File: config.mk
export PLATFORM = ihp-sg13g2
export DESIGN_NAME = pro_fcl_seq
export DESIGN_NICKNAME = d
export VERILOG_FILES = /design/src/rtl/pro_pkg.sv /design/src/rtl/pro_res_bank.sv /design/src/rtl/pro_fcl_seq.sv
export SDC_FILE = /design/constraint.sdc
export NUM_CORES = 1
export LEC_CHECK = 0
export BUFFER_PORTS_ARGS = -buffer_cell sg13g2_buf_2
export CORE_MARGIN = 18
export CORE_UTILIZATION = 58
export CTS_CLUSTER_DIAMETER = 120
export DETAILED_ROUTE_END_ITERATION = 7
export MAX_ROUTING_LAYER = Metal4
export PLACE_DENSITY = 0.95
export SETUP_SLACK_MARGIN = 0.05
export SLEW_MARGIN = 20
export SYNTH_ARGS = -nofsm -noshare
export SYNTH_HDL_FRONTEND = slang
export SYNTH_SLANG_ARGS = --single-unit
File: constraint.sdc
create_clock -name clk -period 2.3 [get_ports clk]
set_clock_uncertainty 0.05 [all_clocks]
set_input_delay 0 -clock clk [delete_from_list [all_inputs] [get_ports clk]]
set_output_delay 0 -clock clk [all_outputs]
set_load 0.005 [all_outputs]
File: src/rtl/pro_pkg.sv
// Shared constants and types for the pro_fcl sequencer and its result bank.
package pro_pkg;

  localparam int PRO_WIDTH    = 8;
  localparam int PRO_PARALLEL = 16;
  localparam int ACC_WIDTH    = 20;
  localparam int MAX_LEN      = 1024;

  localparam int LW = $clog2(MAX_LEN + 1);
  localparam int SW = $clog2(ACC_WIDTH);
  localparam int IW = $clog2(PRO_PARALLEL);

  typedef enum logic [2:0] {IDLE, FEED, FLUSH, CAPTURE, DRAIN} pro_seq_state_e;

  typedef logic signed [PRO_WIDTH-1:0] pro_word_t;

endpackage

File: src/rtl/pro_res_bank.sv
// Captures the PE array results in one cycle, then serializes them as a
// valid/ready word stream indexed by PE number.
module pro_res_bank
  import pro_pkg::*;
(
  input  logic                              clk,
  input  logic                              rst,
  input  logic                              capture_i,
  input  logic                              drain_i,
  input  logic [PRO_PARALLEL*PRO_WIDTH-1:0] pe_out_i,
  input  logic                              m_ready_i,
  output logic                              m_valid_o,
  output logic signed [PRO_WIDTH-1:0]       m_data_o,
  output logic [IW-1:0]                     m_idx_o,
  output logic                              m_last_o,
  output logic                              last_hs_o
);

  pro_word_t       bank_q [PRO_PARALLEL];
  logic [IW-1:0]   idx_q, idx_d;

  always_ff @(posedge clk or negedge rst) begin
    if (!rst) begin
      for (int i = 0; i < PRO_PARALLEL; i++) bank_q[i] <= '0;
    end else if (capture_i) begin
      for (int i = 0; i < PRO_PARALLEL; i++) bank_q[i] <= pe_out_i[i*PRO_WIDTH +: PRO_WIDTH];
    end
  end

  // The index parks at 0 between groups so the next drain starts at PE 0.
  always_comb begin
    idx_d = idx_q;
    if (capture_i) begin
      idx_d = '0;
    end else if (m_valid_o && m_ready_i) begin
      idx_d = m_last_o ? '0 : idx_q + 1'b1;
    end
  end

  always_ff @(posedge clk or negedge rst) begin
    if (!rst) idx_q <= '0;
    else      idx_q <= idx_d;
  end

  assign m_valid_o = drain_i;
  assign m_data_o  = drain_i ? bank_q[idx_q] : '0;
  assign m_idx_o   = idx_q;
  assign m_last_o  = drain_i && (idx_q == IW'(PRO_PARALLEL - 1));
  assign last_hs_o = m_last_o && m_ready_i;

endmodule

File: src/rtl/pro_fcl_seq.sv
// Per-group sequencer for the pro_fcl binary FC PE array: feeds pixels and
// weight words, clears accumulators on beat 0, then drains the shifted sums.
module pro_fcl_seq
  import pro_pkg::*;
(
  input  logic                              clk,
  input  logic                              rst,
  input  logic                              cfg_start,
  input  logic [LW-1:0]                     cfg_in_len,
  input  logic [SW-1:0]                     cfg_shift,
  output logic                              busy,
  output logic                              done,
  input  logic                              s_valid,
  output logic                              s_ready,
  input  logic signed [PRO_WIDTH-1:0]       s_data,
  output logic                              w_rd_en,
  output logic [LW-1:0]                     w_addr,
  input  logic [PRO_PARALLEL-1:0]           w_data,
  output logic signed [PRO_WIDTH-1:0]       pe_input,
  output logic [PRO_PARALLEL-1:0]           pe_w,
  output logic                              pe_acc_clr_n,
  output logic [SW-1:0]                     pe_shift,
  input  logic [PRO_PARALLEL*PRO_WIDTH-1:0] pe_out,
  output logic                              m_valid,
  input  logic                              m_ready,
  output logic signed [PRO_WIDTH-1:0]       m_data,
  output logic [IW-1:0]                     m_idx,
  output logic                              m_last
);

  pro_seq_state_e state_q, state_d;
  logic [LW-1:0]  len_q, len_d;
  logic [LW-1:0]  cnt_q, cnt_d;
  logic [SW-1:0]  shift_q, shift_d;
  pro_word_t      pix_q, pix_d;
  logic           beat_vld_q, beat_vld_d;
  logic           first_q, first_d;
  logic           done_q, done_d;
  logic           beat_hs, last_hs;

  always_ff @(posedge clk or negedge rst) begin
    if (!rst) state_q <= IDLE;
    else      state_q <= state_d;
  end

  always_ff @(posedge clk or negedge rst) begin
    if (!rst) begin
      len_q      <= '0;
      cnt_q      <= '0;
      shift_q    <= '0;
      pix_q      <= '0;
      beat_vld_q <= 1'b0;
      first_q    <= 1'b0;
      done_q     <= 1'b0;
    end else begin
      len_q      <= len_d;
      cnt_q      <= cnt_d;
      shift_q    <= shift_d;
      pix_q      <= pix_d;
      beat_vld_q <= beat_vld_d;
      first_q    <= first_d;
      done_q     <= done_d;
    end
  end

  assign s_ready = (state_q == FEED) && (cnt_q != len_q);
  assign beat_hs = s_valid && s_ready;

  always_comb begin
    state_d    = state_q;
    len_d      = len_q;
    cnt_d      = cnt_q;
    shift_d    = shift_q;
    pix_d      = pix_q;
    beat_vld_d = 1'b0;
    first_d    = 1'b0;
    done_d     = 1'b0;
    w_rd_en    = 1'b0;
    case (state_q)
      IDLE: begin
        if (cfg_start) begin
          len_d   = cfg_in_len;
          shift_d = cfg_shift;
          cnt_d   = '0;
          if (cfg_in_len == '0) done_d  = 1'b1;
          else                  state_d = FEED;
        end
      end
      FEED: begin
        // The weight read issues with the handshake so its data lines up
        // with the registered pixel in the following cycle.
        if (beat_hs) begin
          w_rd_en    = 1'b1;
          pix_d      = s_data;
          beat_vld_d = 1'b1;
          first_d    = (cnt_q == '0);
          cnt_d      = cnt_q + 1'b1;
          if (cnt_q == len_q - LW'(1)) state_d = FLUSH;
        end
      end
      FLUSH:   state_d = CAPTURE;
      CAPTURE: state_d = DRAIN;
      DRAIN: begin
        if (last_hs) begin
          done_d  = 1'b1;
          state_d = IDLE;
        end
      end
      default: state_d = IDLE;
    endcase
  end

  // Non-beat cycles present a zero pixel, which the array treats as neutral.
  assign pe_input     = beat_vld_q ? pix_q : '0;
  assign pe_w         = beat_vld_q ? w_data : '0;
  assign pe_acc_clr_n = !(beat_vld_q && first_q);
  assign pe_shift     = shift_q;
  assign w_addr       = cnt_q;
  assign busy         = (state_q != IDLE);
  assign done         = done_q;

  pro_res_bank u_bank (
    .clk       (clk),
    .rst       (rst),
    .capture_i (state_q == CAPTURE),
    .drain_i   (state_q == DRAIN),
    .pe_out_i  (pe_out),
    .m_ready_i (m_ready),
    .m_valid_o (m_valid),
    .m_data_o  (m_data),
    .m_idx_o   (m_idx),
    .m_last_o  (m_last),
    .last_hs_o (last_hs)
  );

endmodule

# [Yosys cells after proc, flatten, opt, wreduce, memory -nomap -nowiden]
# Index checks and enable logic that the tools add are counted.
[word_totals] reg_bits=173 in_bits=173 out_inout_bits=59 elab_cells=85
[op_classes] addsub=3 order_cmp=1 eq_ne=12 mux=26 bitwise_logic=1 reduce_logical=17
[ops] operator="$bmux W8 S4" n=1
[ops] operator="$mux W8" n=4
[ops] operator="$logic_not A11 Y1" n=2
[ops] operator="$mux W11" n=2
[ops] operator="$pmux W11 S2" n=1
[ops] operator="$mux W16" n=1
[ops] operator="$mux W3" n=5
[ops] operator="$pmux W3 S5" n=1
[ops] operator="$mux W4" n=3
[ops] operator="$add A11 B1 Y11 const B" n=1
[ops] operator="$eq A11 B11 Y1" n=1
[ops] operator="$ne A11 B11 Y1" n=1
[ops] operator="$sub A11 B1 Y11 const B" n=1
[ops] operator="$ne A2 B2 Y1 const B" n=4
[ops] operator="$mux W1" n=7
[ops] operator="$eq A3 B2 Y1 const B" n=2
[ops] operator="$logic_and A1 B1 Y1" n=6
[ops] operator="$ge A5 B5 Y1 const B" n=1
[ops] operator="$not A4 Y5" n=1
[ops] operator="$reduce_and A5 Y1" n=1
[ops] operator="$add A4 B1 Y4 const B" n=1
[ops] operator="$eq A4 B4 Y1 const B" n=1
[ops] operator="$reduce_and A2 Y1" n=2
[ops] operator="$reduce_bool A2 Y1" n=2
[ops] operator="other kinds (8)" n=8

# [Longest topological paths before layout]
# Gate-level depths: netlist (run 1).
[depth] ltp_word=5 ltp_mapped=9 depth_no_buf=6

# [Hierarchy]
# A second synthesis (run 1) with hierarchy kept.
[hier_totals] hier_cells=704 area_unflattened_um2=15924.8
[by_module_without_submodules] module="pro_res_bank" instances=1 cells_per_inst=454 area_each_um2=11561.2 seq_area_each_um2=6466.5
[by_module_without_submodules] module="pro_fcl_seq" instances=1 cells_per_inst=250 area_each_um2=4363.5 seq_area_each_um2=2008.5

# [Least setup slack after synthesis (run 1)]
# Ideal clock, no wire load.
[synth_timing] path_type="register to register" start="register cnt_q[9], in the netlist w_addr[9]" end="register cnt_q[2], in the netlist w_addr[2]" setup_ps=122 t_arrival_ps=1197 t_required_ps=2128 setup_slack_ps=931 path_stages_with_launch=10 n_path_buf=3 synth_period_minus_slack_ps=1369 path_cell_list="dfrbpq_1 buf_8 xnor2_1 nand4_1 or3_1 buf_8 and4_2 buf_8 nand3_1 mux2_1"
[synth_between] elab_chain_len=5
[synth_rtl] item="start: declaration" line="pro_fcl_seq.sv:33" text="logic [LW-1:0] cnt_q, cnt_d;"
[synth_rtl] item="start signal: assignment" line="pro_fcl_seq.sv:57" text="cnt_q <= cnt_d;"
[synth_rtl] item="$ne A11 B11 Y1" line="pro_fcl_seq.sv:66" text="assign s_ready = (state_q == FEED) && (cnt_q != len_q);"
[synth_rtl] item="$logic_and A1 B1 Y1" line="pro_fcl_seq.sv:66"
[synth_rtl] item="$logic_and A1 B1 Y1" line="pro_fcl_seq.sv:67" text="assign beat_hs = s_valid && s_ready;"
[synth_rtl] item="$ne A2 B2 Y1 (no source line)"
[synth_rtl] item="$reduce_and A3 Y1 (no source line)"
# Every way passes these cells.
# A chain may end at the register's enable or synchronous reset.

# [Final worst setup path (run 1)]
[layout_timing] start="register u_bank.idx_q[0], in the netlist u_bank.m_idx_o[0]" end="output m_data[3]"
[layout_between] elab_chain_len=5
[layout_rtl] item="start: declaration" line="pro_res_bank.sv:20" text="logic [IW-1:0] idx_q, idx_d;"
[layout_rtl] item="start signal: assignment" line="pro_res_bank.sv:42" text="else idx_q <= idx_d;"
[layout_rtl] item="$not A4 Y5 (implied by the code)" line="pro_res_bank.sv:46" text="assign m_data_o = drain_i ? bank_q[idx_q] : '0;"
[layout_rtl] item="$bmux W8 S4" line="pro_res_bank.sv:46"
[layout_rtl] item="$mux W8 (implied by the code) (2 in series)" line="pro_res_bank.sv:46"
[layout_rtl] item="$mux W8" line="pro_res_bank.sv:46"
[layout_rtl] item="end: declaration" line="pro_fcl_seq.sv:26" text="output logic signed [PRO_WIDTH-1:0] m_data,"
# Every way passes these cells. The select of a mux whose other input is x is not followed.

==> metrics.txt, run 1 <==
# TYPE chip_impl_metric gauge
chip_impl_metric{name="die_area",unit="mm²"} 0.03883
chip_impl_metric{name="floorplan.initialDensity",unit=""} 0.5893
chip_impl_metric{name="finish.net_count",unit=""} 1250
chip_impl_metric{name="drt_pass1_iterations",unit=""} 5
chip_impl_metric{name="fp-row-count",unit=""} 42
chip_impl_metric{name="first_global_vias",unit=""} 7513
chip_impl_metric{name="synth_cell_types",unit=""} 31
chip_impl_metric{name="finalInstanceArea",unit="mm²"} 0.02148
chip_impl_metric{name="areaGrowthSynthToFinish",unit="%"} 42.79
chip_impl_metric{name="finalCritPeriodShare",unit=""} 0.8732
chip_impl_info{name="worst_hold_startpoint",value="pe_out[103]"} 1
chip_impl_metric{name="groute.usage.overall",unit=""} 0.2142
chip_impl_metric{name="number_of_clock_sinks",unit=""} 173
chip_impl_metric{name="num_antenna_cells",unit=""} 0
chip_impl_metric{name="source_to_sink_clock_delay_at_the_later_pin_of_the_worst_skew_pair",unit="ns"} 0.37
chip_impl_metric{name="pin_count_of_the_biggest_net_entering_global_routing",unit=""} 17
chip_impl_info{name="yosys-top-cells-count",value="173 x sg13g2_dfrbpq_1, 160 x sg13g2_mux2_1, 40 x sg13g2_and2_1"} 1
chip_impl_metric{name="timing.final.crit_period",unit="ns"} 2.008
chip_impl_metric{name="worst-r2r-setup-slack",unit="ns"} 0.52
chip_impl_metric{name="seq_area_frac_synth",unit=""} 0.5634
chip_impl_metric{name="fin_hold_ws",unit="ns"} 0.1315
chip_impl_info{name="timing.critical_path.to_type",value="output pin"} 1
chip_impl_metric{name="dpl.hpwl",unit="µm"} 25020
chip_impl_metric{name="timing.final.ws_setup",unit="ns"} 0.2917
chip_impl_metric{name="power_per_cell_area",unit="mW/mm²"} 492.6
chip_impl_metric{name="slew_violations",unit=""} 0
chip_impl_metric{name="grt_antenna_before_repair",unit=""} 0
chip_impl_metric{name="worst_r2r_path_depth",unit=""} 6
chip_impl_info{name="path_type_of_the_worst_min_delay_path",value="primary input to register"} 1
chip_impl_metric{name="totalWireLength",unit="µm"} 45580
chip_impl_metric{name="maxCapViolations",unit=""} 0
chip_impl_metric{name="gpl.final_weighted_congestion",unit=""} 0.7401
chip_impl_metric{name="ctsLongestPathBuffers",unit=""} 3
chip_impl_metric{name="placed_cells_incl_taps",unit=""} 865
chip_impl_metric{name="finalSetupViolations",unit=""} 0
chip_impl_metric{name="routed_wire_length_per_instance",unit="µm"} 41.90
chip_impl_info{name="most_frequently_used_cell_type_in_the_post_synthesis_netlist",value="sg13g2_dfrbpq_1"} 1
chip_impl_metric{name="max_freq",unit="GHz"} 0.4979
chip_impl_metric{name="maxSlewHeadroom",unit=""} 0.8120
chip_impl_metric{name="cts-buffers-inserted",unit=""} 49
chip_impl_metric{name="tightestPinTransition",unit="ns"} 0.4713
chip_impl_info{name="timing.hold.worst_endpoint",value="u_bank.bank_q[31]"} 1
chip_impl_info{name="post_synth_main_area_contributors",value="sg13g2_dfrbpq_1 56%, sg13g2_mux2_1 19%, sg13g2_mux4_1 8.9%"} 1
chip_impl_metric{name="fanout_violations",unit=""} 1
chip_impl_metric{name="coreArea",unit="mm²"} 0.02553
chip_impl_metric{name="required",unit="ns"} 2.25
chip_impl_metric{name="io_buffer_count",unit=""} 231
chip_impl_metric{name="syn-num-nets",unit=""} 774
chip_impl_info{name="critical_path_type",value="register to output pin"} 1
chip_impl_metric{name="yosys_warnings",unit=""} 1
chip_impl_info{name="timing.rr.end",value="pix_q[7]"} 1
chip_impl_metric{name="htree_levels",unit=""} 5
chip_impl_metric{name="groute.layer.metal2.usage",unit=""} 0.4213
chip_impl_metric{name="critical_path_peak_fanout",unit=""} 8
chip_impl_info{name="cts_root_buf",value="sg13g2_buf_8"} 1
chip_impl_metric{name="leakagePower",unit="nW"} 514.9
chip_impl_metric{name="ir_drop",unit="mV"} 4.783
chip_impl_metric{name="synth.top_cell.area_share",unit=""} 0.5634
chip_impl_info{name="rsz0062_at_grt",value="false"} 1
chip_impl_metric{name="die_w",unit="µm"} 197.1
chip_impl_metric{name="detailedPlace.worstSlack",unit="ns"} 0.7837
chip_impl_metric{name="tap_cells",unit=""} 0
chip_impl_metric{name="timing.hold.worst_path_depth",unit=""} 3
chip_impl_metric{name="drt_first_iter_violations",unit=""} 714
chip_impl_metric{name="cell_count_after_synthesis",unit=""} 601
chip_impl_metric{name="fp.dieH",unit="µm"} 197.1
chip_impl_info{name="violations",value="max-fanout violations"} 1
chip_impl_metric{name="grt_util_metal3",unit=""} 0.1930
chip_impl_info{name="yosys_most_used_dff",value="sg13g2_dfrbpq_1"} 1
chip_impl_metric{name="final_layout_size_suffix_gt1_frac",unit=""} 0.2638
chip_impl_metric{name="postRouteAntennaNets",unit=""} 0
chip_impl_metric{name="drt_drc_violations_left",unit=""} 0
chip_impl_metric{name="floorplan.io_pins",unit=""} 232
chip_impl_metric{name="gr-total-overflow",unit=""} 0
chip_impl_metric{name="viasPerCell",unit=""} 6.886
chip_impl_metric{name="grtUsagemetal4",unit=""} 0.03440
chip_impl_metric{name="postSynthRegisterBits",unit=""} 173
chip_impl_info{name="synth_largest_area_cell",value="sg13g2_dfrbpq_1"} 1
chip_impl_metric{name="crit_arrival",unit="ns"} 1.96
chip_impl_info{name="grt.busiest_layer",value="Metal2"} 1
chip_impl_metric{name="grt_first_pass_wirelength",unit="µm"} 65290
chip_impl_info{name="outcome",value="finished, violations left"} 1
chip_impl_metric{name="finalHoldViolations",unit=""} 0
chip_impl_metric{name="cts-resized-gates",unit=""} 0
chip_impl_metric{name="post_dp_cell_area",unit="mm²"} 0.01728
chip_impl_metric{name="clk_pin_slew",unit="ns"} 0.03
chip_impl_metric{name="final_cells",unit=""} 1088
chip_impl_info{name="source_of_the_worst_register_to_register_timing_path",value="w_addr[9]"} 1
chip_impl_info{name="startpoint_type",value="register"} 1
chip_impl_info{name="cts_tree",value="built"} 1
chip_impl_metric{name="finalSetupTns",unit="ns"} 0
chip_impl_metric{name="detailed_route_via_count",unit=""} 7492
chip_impl_metric{name="syn-cell-area",unit="mm²"} 0.01504
chip_impl_metric{name="post_synth.cell_area_avg",unit="µm²"} 25.03
## worst max-delay path by stage
stage	to	cells past startpoint	start	slack, ns
3_5_place_dp	pix_q[4]	6	w_addr[9]	0.78
3_3_place_gp	pix_q[2]	6	w_addr[9]	0.85
2_1_floorplan	w_addr[2]	9	w_addr[9]	0.93
6_report	m_data[3]	6	u_bank.m_idx_o[0]	0.29
4_1_cts	m_data[1]	6	u_bank.m_idx_o[0]	0.34
5_1_grt	m_data[3]	6	u_bank.m_idx_o[0]	0.19
## cell type report
cell class	count	area (µm²)
Sequential cell	173	8475
Clock inverter	13	70.76
Fill cell	658	4048
Multi-Input combinational cell	373	6067
Inverter	10	54.43
Clock buffer	49	1504
Timing Repair Buffer	470	5309
## layout by cell type, fill, tap and decap left out, types with 2 or more instances in the layout
master / instances
sg13g2_buf_2: 233
sg13g2_dfrbpq_1: 173
sg13g2_dlygate4sd3_1: 161
sg13g2_mux2_1: 160
sg13g2_buf_1: 74
sg13g2_and2_1: 40
sg13g2_mux4_1: 35
sg13g2_buf_8: 33
sg13g2_inv_1: 23
sg13g2_xnor2_1: 18
sg13g2_nor2_1: 17
sg13g2_buf_16: 16
sg13g2_nand4_1: 12
sg13g2_a21oi_1: 9
sg13g2_nand2_1: 8
sg13g2_nand3_1: 8
sg13g2_nand2b_1: 8
sg13g2_nor3_1: 8
sg13g2_nor4_1: 8
sg13g2_xor2_1: 7
sg13g2_nor2b_1: 6
sg13g2_o21ai_1: 6
sg13g2_a221oi_1: 4
sg13g2_or2_1: 4
sg13g2_nand3b_1: 3
sg13g2_and3_1: 3
sg13g2_a22oi_1: 2
sg13g2_and4_1: 2
sg13g2_and4_2: 2
sg13g2_buf_4: 2
## state kept, by name, indices dropped and copies added, names as in the netlist, 3 cells and up
| name | count |
|---|---|
| len_q | 11 |
| pe_shift | 5 |
| state_q | 3 |
| w_addr | 11 |
| u_bank.m_idx_o | 4 |
| u_bank.bank_q | 128 |
| pix_q | 8 |
## what timing repair did
action | in CTS | in global routing
setup buffers | 0 | 0
hold buffers | 161 | 0
endpoints found under the hold margin | 168 | 0
## worst max-delay path, stage by stage (launching register included)
cell	delay [ns]
sg13g2_dfrbpq_1	0.30
sg13g2_buf_1	0.32
sg13g2_buf_1	0.33
sg13g2_mux4_1	0.22
sg13g2_mux4_1	0.19
sg13g2_and2_1	0.12
sg13g2_buf_2	0.10
## through the flow
stage                 util  total power, W
finish              0.8414         0.01058
global route        0.8414         0.01088
CTS                 0.8414         0.01031
detailed placement  0.6768        0.007003
global placement    0.6768        0.006939
floorplan                -        0.006412
## kinds of logic after synthesis
logic type	share of synthesized area
buf+inv	0.03329
simple gates	0.08322
compound gates	0.01435
flops	0.5634
mux	0.2816
xor+xnor	0.02412
## report_power, final
group          internal (W)  switching [W]  total [W]
Sequential          0.00499       0.000447    0.00544
Combinational       0.00117       0.000795    0.00197
Clock               0.00208        0.00109    0.00317
## layer usage
layer | wire length [µm] | vias up | share of wire
Metal4 | 5271 | 0 | 0.12
Metal5 | 0 | - | 0
Metal2 | 23620 | 3624 | 0.52
Metal3 | 16690 | 537 | 0.37
Metal1 | - | 3331 | -
No activity file was read; power rests on OpenSTA's default activity.
==> inputs of run 2 (changes only) <==
--- a/config.mk
+++ b/config.mk
@@ -12,7 +12,7 @@
 export DETAILED_ROUTE_END_ITERATION = 7
 export MAX_ROUTING_LAYER = Metal4
 export PLACE_DENSITY = 0.95
-export SETUP_SLACK_MARGIN = 0.05
+export SETUP_SLACK_MARGIN = 0.4
 export SLEW_MARGIN = 20
 export SYNTH_ARGS = -nofsm -noshare
 export SYNTH_HDL_FRONTEND = slang
==> run 2 against run 1 <==
  * The flow still finishes with violations (max-fanout violations)
  * Clock power about the same
  * Combinational power about the same
  * Worst hold slack gained 0.0069 ns
  * Routed wire length is 0.60% lower
  * Final area is 0.13% higher
  * Global-route usage down 0.087 points
  * Critical endpoint unchanged
  * Largest cell class unchanged
  * Largest power group unchanged
==> metrics.txt, run 2 (synthesis results as in run 1) <==
# TYPE chip_impl_metric gauge
chip_impl_info{name="outcome",value="finished, violations left"} 1
chip_impl_info{name="violations",value="max-fanout violations"} 1
chip_impl_metric{name="number_of_flip_flops_under_the_largest_register_name",unit=""} 128
chip_impl_info{name="layout.cells.most_common_list",value="240 x sg13g2_buf_2, 173 x sg13g2_dfrbpq_1, 161 x sg13g2_dlygate4sd3_1"} 1
chip_impl_info{name="cell_with_the_largest_stage_delay_on_the_worst_path",value="sg13g2_dfrbpq_1"} 1
chip_impl_info{name="timing.rr.end",value="pix_q[7]"} 1
chip_impl_metric{name="ctsLongestPathBuffers",unit=""} 3
chip_impl_metric{name="die_w",unit="µm"} 197.1
chip_impl_metric{name="postRouteAntennaNets",unit=""} 0
chip_impl_metric{name="pin_count_of_the_biggest_net_entering_global_routing",unit=""} 17
chip_impl_metric{name="total_length_of_routed_metal3_wires",unit="µm"} 16770
chip_impl_metric{name="totalWireLength",unit="µm"} 45310
chip_impl_metric{name="power_frac_seq",unit=""} 0.514
chip_impl_metric{name="detailed_route_via_count",unit=""} 7426
chip_impl_metric{name="cellInternalPower",unit="W"} 0.008257
chip_impl_metric{name="finalCritPeriodShare",unit=""} 0.8006
chip_impl_metric{name="fp.dieH",unit="µm"} 197.1
chip_impl_info{name="source_of_the_worst_register_to_register_timing_path",value="w_addr[9]"} 1
chip_impl_metric{name="finalSetupViolations",unit=""} 0
chip_impl_metric{name="multi_input_area",unit="mm²"} 0.006067
chip_impl_metric{name="grt_antenna_before_repair",unit=""} 0
chip_impl_metric{name="cts-buffers-inserted",unit=""} 49
chip_impl_metric{name="source_to_sink_clock_delay_at_the_later_pin_of_the_worst_skew_pair",unit="ns"} 0.37
chip_impl_metric{name="leakagePower",unit="nW"} 512.8
chip_impl_metric{name="number_of_clock_sinks",unit=""} 173
chip_impl_info{name="cts_tree",value="built"} 1
chip_impl_metric{name="ff_latch_area",unit="mm²"} 0.008475
chip_impl_metric{name="critical_path_peak_fanout",unit=""} 8
chip_impl_metric{name="coreArea",unit="mm²"} 0.02553
chip_impl_metric{name="timing.hold.worst_path_depth",unit=""} 3
chip_impl_metric{name="io_buffer_count",unit=""} 231
chip_impl_metric{name="power.switching",unit="W"} 0.002340
chip_impl_info{name="worst_hold_startpoint",value="pe_out[87]"} 1
chip_impl_metric{name="tightestPinTransition",unit="ns"} 0.4139
chip_impl_metric{name="grt_first_pass_wirelength",unit="µm"} 65400
chip_impl_metric{name="power_per_cell_area",unit="mW/mm²"} 492.7
chip_impl_metric{name="drt_drc_violations_left",unit=""} 0
chip_impl_metric{name="cts.repair_timing.setup_buffer_count",unit=""} 0
chip_impl_metric{name="clk_pin_slew",unit="ns"} 0.03
chip_impl_metric{name="ir_drop",unit="mV"} 7.354
chip_impl_metric{name="timing.final.crit_period",unit="ns"} 1.841
chip_impl_metric{name="required",unit="ns"} 2.25
chip_impl_metric{name="finish.net_count",unit=""} 1250
chip_impl_metric{name="final_layout_size_suffix_gt1_frac",unit=""} 0.2721
chip_impl_metric{name="n_fill_cell",unit=""} 669
chip_impl_metric{name="placed_cells_incl_taps",unit=""} 865
chip_impl_metric{name="route.metal4.wl",unit="µm"} 4417
chip_impl_metric{name="floorplan.initialDensity",unit=""} 0.5893
chip_impl_info{name="rsz0062_at_grt",value="false"} 1
chip_impl_metric{name="viasPerCell",unit=""} 6.825
chip_impl_metric{name="power_switching_share",unit=""} 0.2208
chip_impl_metric{name="groute.usage.overall",unit=""} 0.2133
chip_impl_metric{name="metal2_length",unit="µm"} 24120
chip_impl_info{name="startpoint_type",value="register"} 1
chip_impl_metric{name="finalHoldViolations",unit=""} 0
chip_impl_metric{name="worst-r2r-setup-slack",unit="ns"} 0.52
chip_impl_metric{name="maxCapViolations",unit=""} 0
chip_impl_info{name="max_flop_register",value="u_bank.bank_q"} 1
chip_impl_metric{name="gr-total-overflow",unit=""} 0
chip_impl_info{name="layout_commonest_cell",value="sg13g2_buf_2"} 1
chip_impl_metric{name="slew_violations",unit=""} 0
chip_impl_metric{name="final_cells",unit=""} 1088
chip_impl_info{name="timing.critical_path.to_type",value="output pin"} 1
chip_impl_info{name="critical_path.cell_chain",value="buf_4 -> buf_2 -> mux4_1 -> mux4_1 -> and2_1 -> buf_2"} 1
chip_impl_metric{name="first_global_vias",unit=""} 7561
chip_impl_metric{name="timing.final.ws_setup",unit="ns"} 0.4587
chip_impl_metric{name="comb_power_share",unit=""} 0.188
chip_impl_metric{name="maxSlewHeadroom",unit=""} 0.8349
chip_impl_metric{name="crit_arrival",unit="ns"} 1.79
chip_impl_metric{name="drt_first_iter_violations",unit=""} 607
chip_impl_metric{name="worst_r2r_path_depth",unit=""} 6
chip_impl_metric{name="drt_pass1_iterations",unit=""} 5
chip_impl_metric{name="detailedPlace.worstSlack",unit="ns"} 0.7837
chip_impl_metric{name="max_freq",unit="GHz"} 0.5431
chip_impl_metric{name="areaGrowthSynthToFinish",unit="%"} 42.97
chip_impl_metric{name="share_clk_of_total_power",unit=""} 0.298
chip_impl_metric{name="floorplan.io_pins",unit=""} 232
chip_impl_metric{name="fp-row-count",unit=""} 42
chip_impl_metric{name="num_antenna_cells",unit=""} 0
chip_impl_metric{name="fanout_violations",unit=""} 1
chip_impl_metric{name="tap_cells",unit=""} 0
chip_impl_metric{name="routed_wire_length_per_instance",unit="µm"} 41.64
chip_impl_metric{name="htree_levels",unit=""} 5
chip_impl_metric{name="dpl.hpwl",unit="µm"} 25020
chip_impl_metric{name="die_area",unit="mm²"} 0.03883
chip_impl_info{name="critical_path_type",value="register to output pin"} 1
chip_impl_info{name="cts_root_buf",value="sg13g2_buf_8"} 1
chip_impl_metric{name="finalSetupTns",unit="ns"} 0
chip_impl_metric{name="gpl.final_weighted_congestion",unit=""} 0.7401
chip_impl_info{name="path_type_of_the_worst_min_delay_path",value="primary input to register"} 1
chip_impl_info{name="timing.hold.worst_endpoint",value="u_bank.bank_q[47]"} 1
chip_impl_metric{name="cpPeakStageDelay",unit="ns"} 0.29
run 2: layer usage:
layer   track usage  up-vias  share of wire
Metal5            -        -              0
Metal4      0.03886        0          0.097
Metal3       0.1964      432           0.37
Metal2       0.4095     3667           0.53
Metal1            -     3327              -
run 2: how the worst max path moves through the flow:
| stage | start | endpoint | slack, ns |
|---|---|---|---|
| 2_1_floorplan | w_addr[9] | w_addr[2] | 0.93 |
| 3_3_place_gp | w_addr[9] | pix_q[2] | 0.85 |
| 3_5_place_dp | w_addr[9] | pix_q[4] | 0.78 |
| 4_1_cts | u_bank.m_idx_o[0] | m_data[4] | 0.43 |
| 5_1_grt | u_bank.m_idx_o[0] | m_data[3] | 0.40 |
| 6_report | u_bank.m_idx_o[2] | m_data[3] | 0.46 |
run 2: repair_timing:
item,4_1_cts,5_1_grt
resized for setup,2,9
hold buffers,161,0
endpoints found under the setup margin,5,9
endpoints found under the hold margin,168,0
gates cloned,0,0
run 2: stage by stage:
| step | util | hold slack, ns | cell area (µm²) | power, W |
|---|---|---|---|---|
| floorplan | - | 0.008304 | 15040 | 0.006412 |
| global placement | 0.6768 | 0.1291 | 17280 | 0.006939 |
| detailed placement | 0.6768 | 0.1411 | 17280 | 0.007003 |
| CTS | 0.8416 | 0.1047 | 21480 | 0.01031 |
| global route | 0.8425 | 0.09778 | 21510 | 0.01089 |
| finish | 0.8425 | 0.1385 | 21510 | 0.01060 |
run 2: area by class of cell:
type,count,area share
multi-input cells,373,0.2821
repair buffers,470,0.2481
flip-flops and latches,173,0.3940
clock inverters,13,0.003290
inverters,10,0.002531
clock buffers,49,0.06993
run 2: worst max-delay path: cells and delay by family, from the launching register on:
kind / cells / cell delay [ns]
buf+inv: 3 / 0.52
mux: 2 / 0.50
simple gates: 1 / 0.12
flops: 1 / 0.29
run 2: power groups by stage:
stage          sequential [W]  clock, W  combinational, W
3_5_place_dp          0.00540         0           0.00160
4_1_cts               0.00539   0.00308           0.00185
2_1_floorplan         0.00521         0           0.00120
5_1_grt               0.00550   0.00328           0.00210
6_report              0.00545   0.00316           0.00199
3_3_place_gp          0.00538         0           0.00155
==> inputs of run 3 (changes only) <==
--- a/config.mk
+++ b/config.mk
@@ -5,13 +5,14 @@
 export SDC_FILE = /design/constraint.sdc
 export NUM_CORES = 1
 export LEC_CHECK = 0
+export ABC_AREA = 1
 export BUFFER_PORTS_ARGS = -buffer_cell sg13g2_buf_2
 export CORE_MARGIN = 18
-export CORE_UTILIZATION = 58
+export CORE_UTILIZATION = 55
 export CTS_CLUSTER_DIAMETER = 120
 export DETAILED_ROUTE_END_ITERATION = 7
 export MAX_ROUTING_LAYER = Metal4
-export PLACE_DENSITY = 0.95
+export PLACE_DENSITY = 0.91
 export SETUP_SLACK_MARGIN = 0.4
 export SLEW_MARGIN = 20
 export SYNTH_ARGS = -nofsm -noshare
==> constraint.sdc (replaced) <==
create_clock -name clk -period 1.85 [get_ports clk]
set_clock_uncertainty 0.05 [all_clocks]
set_input_delay 0 -clock clk [delete_from_list [all_inputs] [get_ports clk]]
set_output_delay 0 -clock clk [all_outputs]
set_load 0.005 [all_outputs]
==> run 3 against run 2 <==
  * The run still ends with max-fanout violations unresolved
  * Sequential power increased by 54%
  * Worst hold slack got worse by 0.0072 ns
  * Non-clock buffer count increased by 86
  * Clock power increased by 27%
  * Worst setup slack got worse by 0.32 ns
  * Count of clock-buffer cells in the layout unchanged
  * Total power increased by 73%
  * Flip-flop and latch count unchanged
  * Synthesized cell count increased by 56%
  * Die area increased by 9.5%
  * Core utilization decreased by 0.39 points
  * Cell count increased by 38%
  * Largest power group unchanged
  * Highest routed layer unchanged
==> metrics.txt, run 3 <==
# TYPE chip_impl_metric gauge
chip_impl_metric{name="worst_r2r_path_depth",unit=""} 10
chip_impl_metric{name="coreArea",unit="mm²"} 0.02826
chip_impl_info{name="startpoint_type",value="register"} 1
chip_impl_metric{name="number_of_flip_flops_under_the_largest_register_name",unit=""} 128
chip_impl_metric{name="syn-cell-area",unit="mm²"} 0.01592
chip_impl_metric{name="io_buffer_count",unit=""} 231
chip_impl_metric{name="first_global_vias",unit=""} 9797
chip_impl_metric{name="grt_first_pass_wirelength",unit="µm"} 78260
chip_impl_info{name="cts_root_buf",value="sg13g2_buf_8"} 1
chip_impl_metric{name="yosys_warnings",unit=""} 1
chip_impl_metric{name="dpl.hpwl",unit="µm"} 29380
chip_impl_metric{name="maxSlewHeadroom",unit=""} 0.8770
chip_impl_metric{name="postSynthRegisterBits",unit=""} 173
chip_impl_info{name="source_of_the_worst_register_to_register_timing_path",value="w_addr[2]"} 1
chip_impl_metric{name="gpl.final_weighted_congestion",unit=""} 0.6835
chip_impl_metric{name="areaGrowthSynthToFinish",unit="%"} 48.82
chip_impl_metric{name="grt_antenna_before_repair",unit=""} 0
chip_impl_metric{name="timing.final.ws_setup",unit="ns"} 0.1362
chip_impl_metric{name="crit_arrival",unit="ns"} 1.89
chip_impl_metric{name="post_synth.cell_area_avg",unit="µm²"} 16.96
chip_impl_metric{name="timing.final.crit_period",unit="ns"} 1.714
chip_impl_metric{name="fin_hold_ws",unit="ns"} 0.1313
chip_impl_info{name="synth_largest_area_cell",value="sg13g2_dfrbpq_1"} 1
chip_impl_info{name="post_synth_main_area_contributors",value="sg13g2_dfrbpq_1 53%, sg13g2_mux2_1 12%, sg13g2_nand2b_1 4.7%"} 1
chip_impl_metric{name="finalCritPeriodShare",unit=""} 0.9264
chip_impl_metric{name="fp-row-count",unit=""} 44
chip_impl_metric{name="critical_path_peak_fanout",unit=""} 4
chip_impl_metric{name="max_freq",unit="GHz"} 0.5835
chip_impl_metric{name="ir_drop",unit="mV"} 10.25
chip_impl_info{name="rsz0062_at_grt",value="true"} 1
chip_impl_info{name="max_flop_register",value="u_bank.bank_q"} 1
chip_impl_metric{name="required",unit="ns"} 2.02
chip_impl_metric{name="final_cells",unit=""} 1501
chip_impl_metric{name="route.metal4.wl",unit="µm"} 10620
chip_impl_metric{name="detailedPlace.worstSlack",unit="ns"} 0.3351
chip_impl_metric{name="timing.hold.worst_path_depth",unit=""} 4
chip_impl_metric{name="fanout_violations",unit=""} 1
chip_impl_metric{name="metal2_length",unit="µm"} 26830
chip_impl_metric{name="groute.usage.overall",unit=""} 0.2300
chip_impl_metric{name="num_antenna_cells",unit=""} 0
chip_impl_metric{name="drt_first_iter_violations",unit=""} 1181
chip_impl_metric{name="ctsLongestPathBuffers",unit=""} 3
chip_impl_metric{name="slew_violations",unit=""} 0
chip_impl_metric{name="die_w",unit="µm"} 206.2
chip_impl_metric{name="detailed_route_via_count",unit=""} 10620
chip_impl_metric{name="maxCapViolations",unit=""} 0
chip_impl_metric{name="finish.net_count",unit=""} 1663
chip_impl_metric{name="floorplan.initialDensity",unit=""} 0.5635
chip_impl_metric{name="number_of_clock_sinks",unit=""} 173
chip_impl_metric{name="cts-buffers-inserted",unit=""} 49
chip_impl_metric{name="drt_drc_violations_left",unit=""} 0
chip_impl_metric{name="fp.dieH",unit="µm"} 206.2
chip_impl_metric{name="synth_cell_types",unit=""} 29
chip_impl_metric{name="routed_wire_length_per_instance",unit="µm"} 39.61
chip_impl_metric{name="tightestPinTransition",unit="ns"} 0.3084
chip_impl_metric{name="floorplan.io_pins",unit=""} 232
chip_impl_info{name="violations",value="max-fanout violations"} 1
chip_impl_metric{name="finalSetupTns",unit="ns"} 0
chip_impl_info{name="cts_tree",value="built"} 1
chip_impl_metric{name="cell_count_after_synthesis",unit=""} 939
chip_impl_metric{name="synth.top_cell.area_share",unit=""} 0.5322
chip_impl_info{name="timing.critical_path.to_type",value="register"} 1
chip_impl_info{name="layout_commonest_cell",value="sg13g2_buf_2"} 1
chip_impl_metric{name="worst-r2r-setup-slack",unit="ns"} 0.14
chip_impl_metric{name="power_per_cell_area",unit="mW/mm²"} 771.8
chip_impl_metric{name="finalSetupViolations",unit=""} 0
chip_impl_metric{name="leakagePower",unit="nW"} 578.9
chip_impl_info{name="critical_path_type",value="register to register"} 1
chip_impl_info{name="path_type_of_the_worst_min_delay_path",value="primary input to register"} 1
chip_impl_info{name="worst_hold_startpoint",value="pe_out[86]"} 1
chip_impl_metric{name="viasPerCell",unit=""} 7.073
chip_impl_metric{name="totalWireLength",unit="µm"} 59460
chip_impl_metric{name="placed_cells_incl_taps",unit=""} 1225
chip_impl_info{name="most_frequently_used_cell_type_in_the_post_synthesis_netlist",value="sg13g2_dfrbpq_1"} 1
chip_impl_info{name="yosys-top-cells-count",value="173 x sg13g2_dfrbpq_1, 109 x sg13g2_mux2_1, 105 x sg13g2_inv_1"} 1
chip_impl_info{name="timing.rr.end",value="w_addr[8]"} 1
chip_impl_metric{name="finalHoldViolations",unit=""} 0
chip_impl_metric{name="tap_cells",unit=""} 0
chip_impl_metric{name="syn-num-nets",unit=""} 1112
chip_impl_info{name="yosys_most_used_dff",value="sg13g2_dfrbpq_1"} 1
chip_impl_metric{name="seq_area_frac_synth",unit=""} 0.5322
chip_impl_metric{name="postRouteAntennaNets",unit=""} 0
chip_impl_info{name="layout.cells.most_common_list",value="248 x sg13g2_buf_2, 156 x sg13g2_dlygate4sd3_1, 155 x sg13g2_dfrbpq_1"} 1
chip_impl_info{name="outcome",value="finished, violations left"} 1
chip_impl_metric{name="htree_levels",unit=""} 5
chip_impl_metric{name="drt_pass1_iterations",unit=""} 5
chip_impl_metric{name="die_area",unit="mm²"} 0.04250
chip_impl_metric{name="source_to_sink_clock_delay_at_the_later_pin_of_the_worst_skew_pair",unit="ns"} 0.37
chip_impl_metric{name="clk_pin_slew",unit="ns"} 0.03
chip_impl_metric{name="pin_count_of_the_biggest_net_entering_global_routing",unit=""} 17
chip_impl_metric{name="final_layout_size_suffix_gt1_frac",unit=""} 0.2672
chip_impl_info{name="timing.hold.worst_endpoint",value="u_bank.bank_q[46]"} 1
chip_impl_metric{name="total_length_of_routed_metal3_wires",unit="µm"} 22010
chip_impl_metric{name="gr-total-overflow",unit=""} 0
run 3: report_power, final:
group | switching [W] | internal (W) | total [W]
clock network | 0.00142 | 0.00259 | 0.00402
registers | 0.000916 | 0.00747 | 0.00838
logic | 0.00303 | 0.00287 | 0.00590
run 3: logic make-up (layout without fill, tap and decap cells):
logic type	Yosys count	after routing	share of synthesized area
simple gates	350	350	0.1887
flops	173	173	0.5322
buf+inv	162	724	0.06654
compound gates	134	134	0.07838
mux	109	109	0.1242
xor+xnor	11	11	0.01003
run 3: metal layers:
metal	up-vias	share of wire	track usage
Metal5	-	0	-
Metal4	0	0.18	0.04573
Metal3	1191	0.37	0.2145
Metal2	5086	0.45	0.4343
Metal1	4339	-	-
run 3: what timing repair did:
| action | 4_1_cts | 5_1_grt |
|---|---|---|
| hold buffers | 156 | 0 |
| endpoints found under the hold margin | 167 | 0 |
| gates resized for setup | 95 | 55 |
| setup buffers | 24 | 34 |
| endpoints found under the setup margin | 20 | 80 |
| pin swaps | 21 | 32 |
run 3: cell type report:
| class | count | area [µm²] |
|---|---|---|
| Fill cell | 765 | 4561 |
| Inverter | 106 | 615.1 |
| Timing Repair Buffer | 556 | 6512 |
| Clock inverter | 13 | 70.76 |
| Clock buffer | 49 | 1504 |
| Multi-Input combinational cell | 604 | 6490 |
| Sequential cell | 173 | 8508 |
run 3: how the worst max path moves through the flow:
stage,startpoint,end,slack [ns],cells after the start
2_1_floorplan,len_q[1],state_q[1],0.69,10
3_3_place_gp,w_addr[9],w_addr[6],0.41,10
3_5_place_dp,w_addr[8],pix_q[7],0.34,11
4_1_cts,u_bank.m_idx_o[2],m_data[1],0.34,9
5_1_grt,u_bank.m_idx_o[2],m_data[0],0.1,8
6_report,w_addr[2],w_addr[8],0.14,10
run 3: critical path, cell delays in order (launching register included):
cell             delay, ns
sg13g2_dfrbpq_1       0.25
sg13g2_xnor2_1        0.20
sg13g2_and3_1         0.20
sg13g2_nand3_1        0.15
sg13g2_nand3_1        0.12
sg13g2_buf_1          0.10
sg13g2_buf_2          0.08
sg13g2_nand2_2        0.10
sg13g2_buf_8          0.11
sg13g2_buf_8          0.07
sg13g2_o21ai_1        0.13
run 3: per-stage QoR:
| stage | power [W] | cell area (µm²) | util |
|---|---|---|---|
| floorplan | 0.01093 | 15930 | - |
| global placement | 0.01205 | 18360 | 0.6497 |
| detailed placement | 0.01225 | 18360 | 0.6497 |
| CTS | 0.01671 | 23160 | 0.8194 |
| global route | 0.01876 | 23700 | 0.8386 |
| finish | 0.01829 | 23700 | 0.8386 |
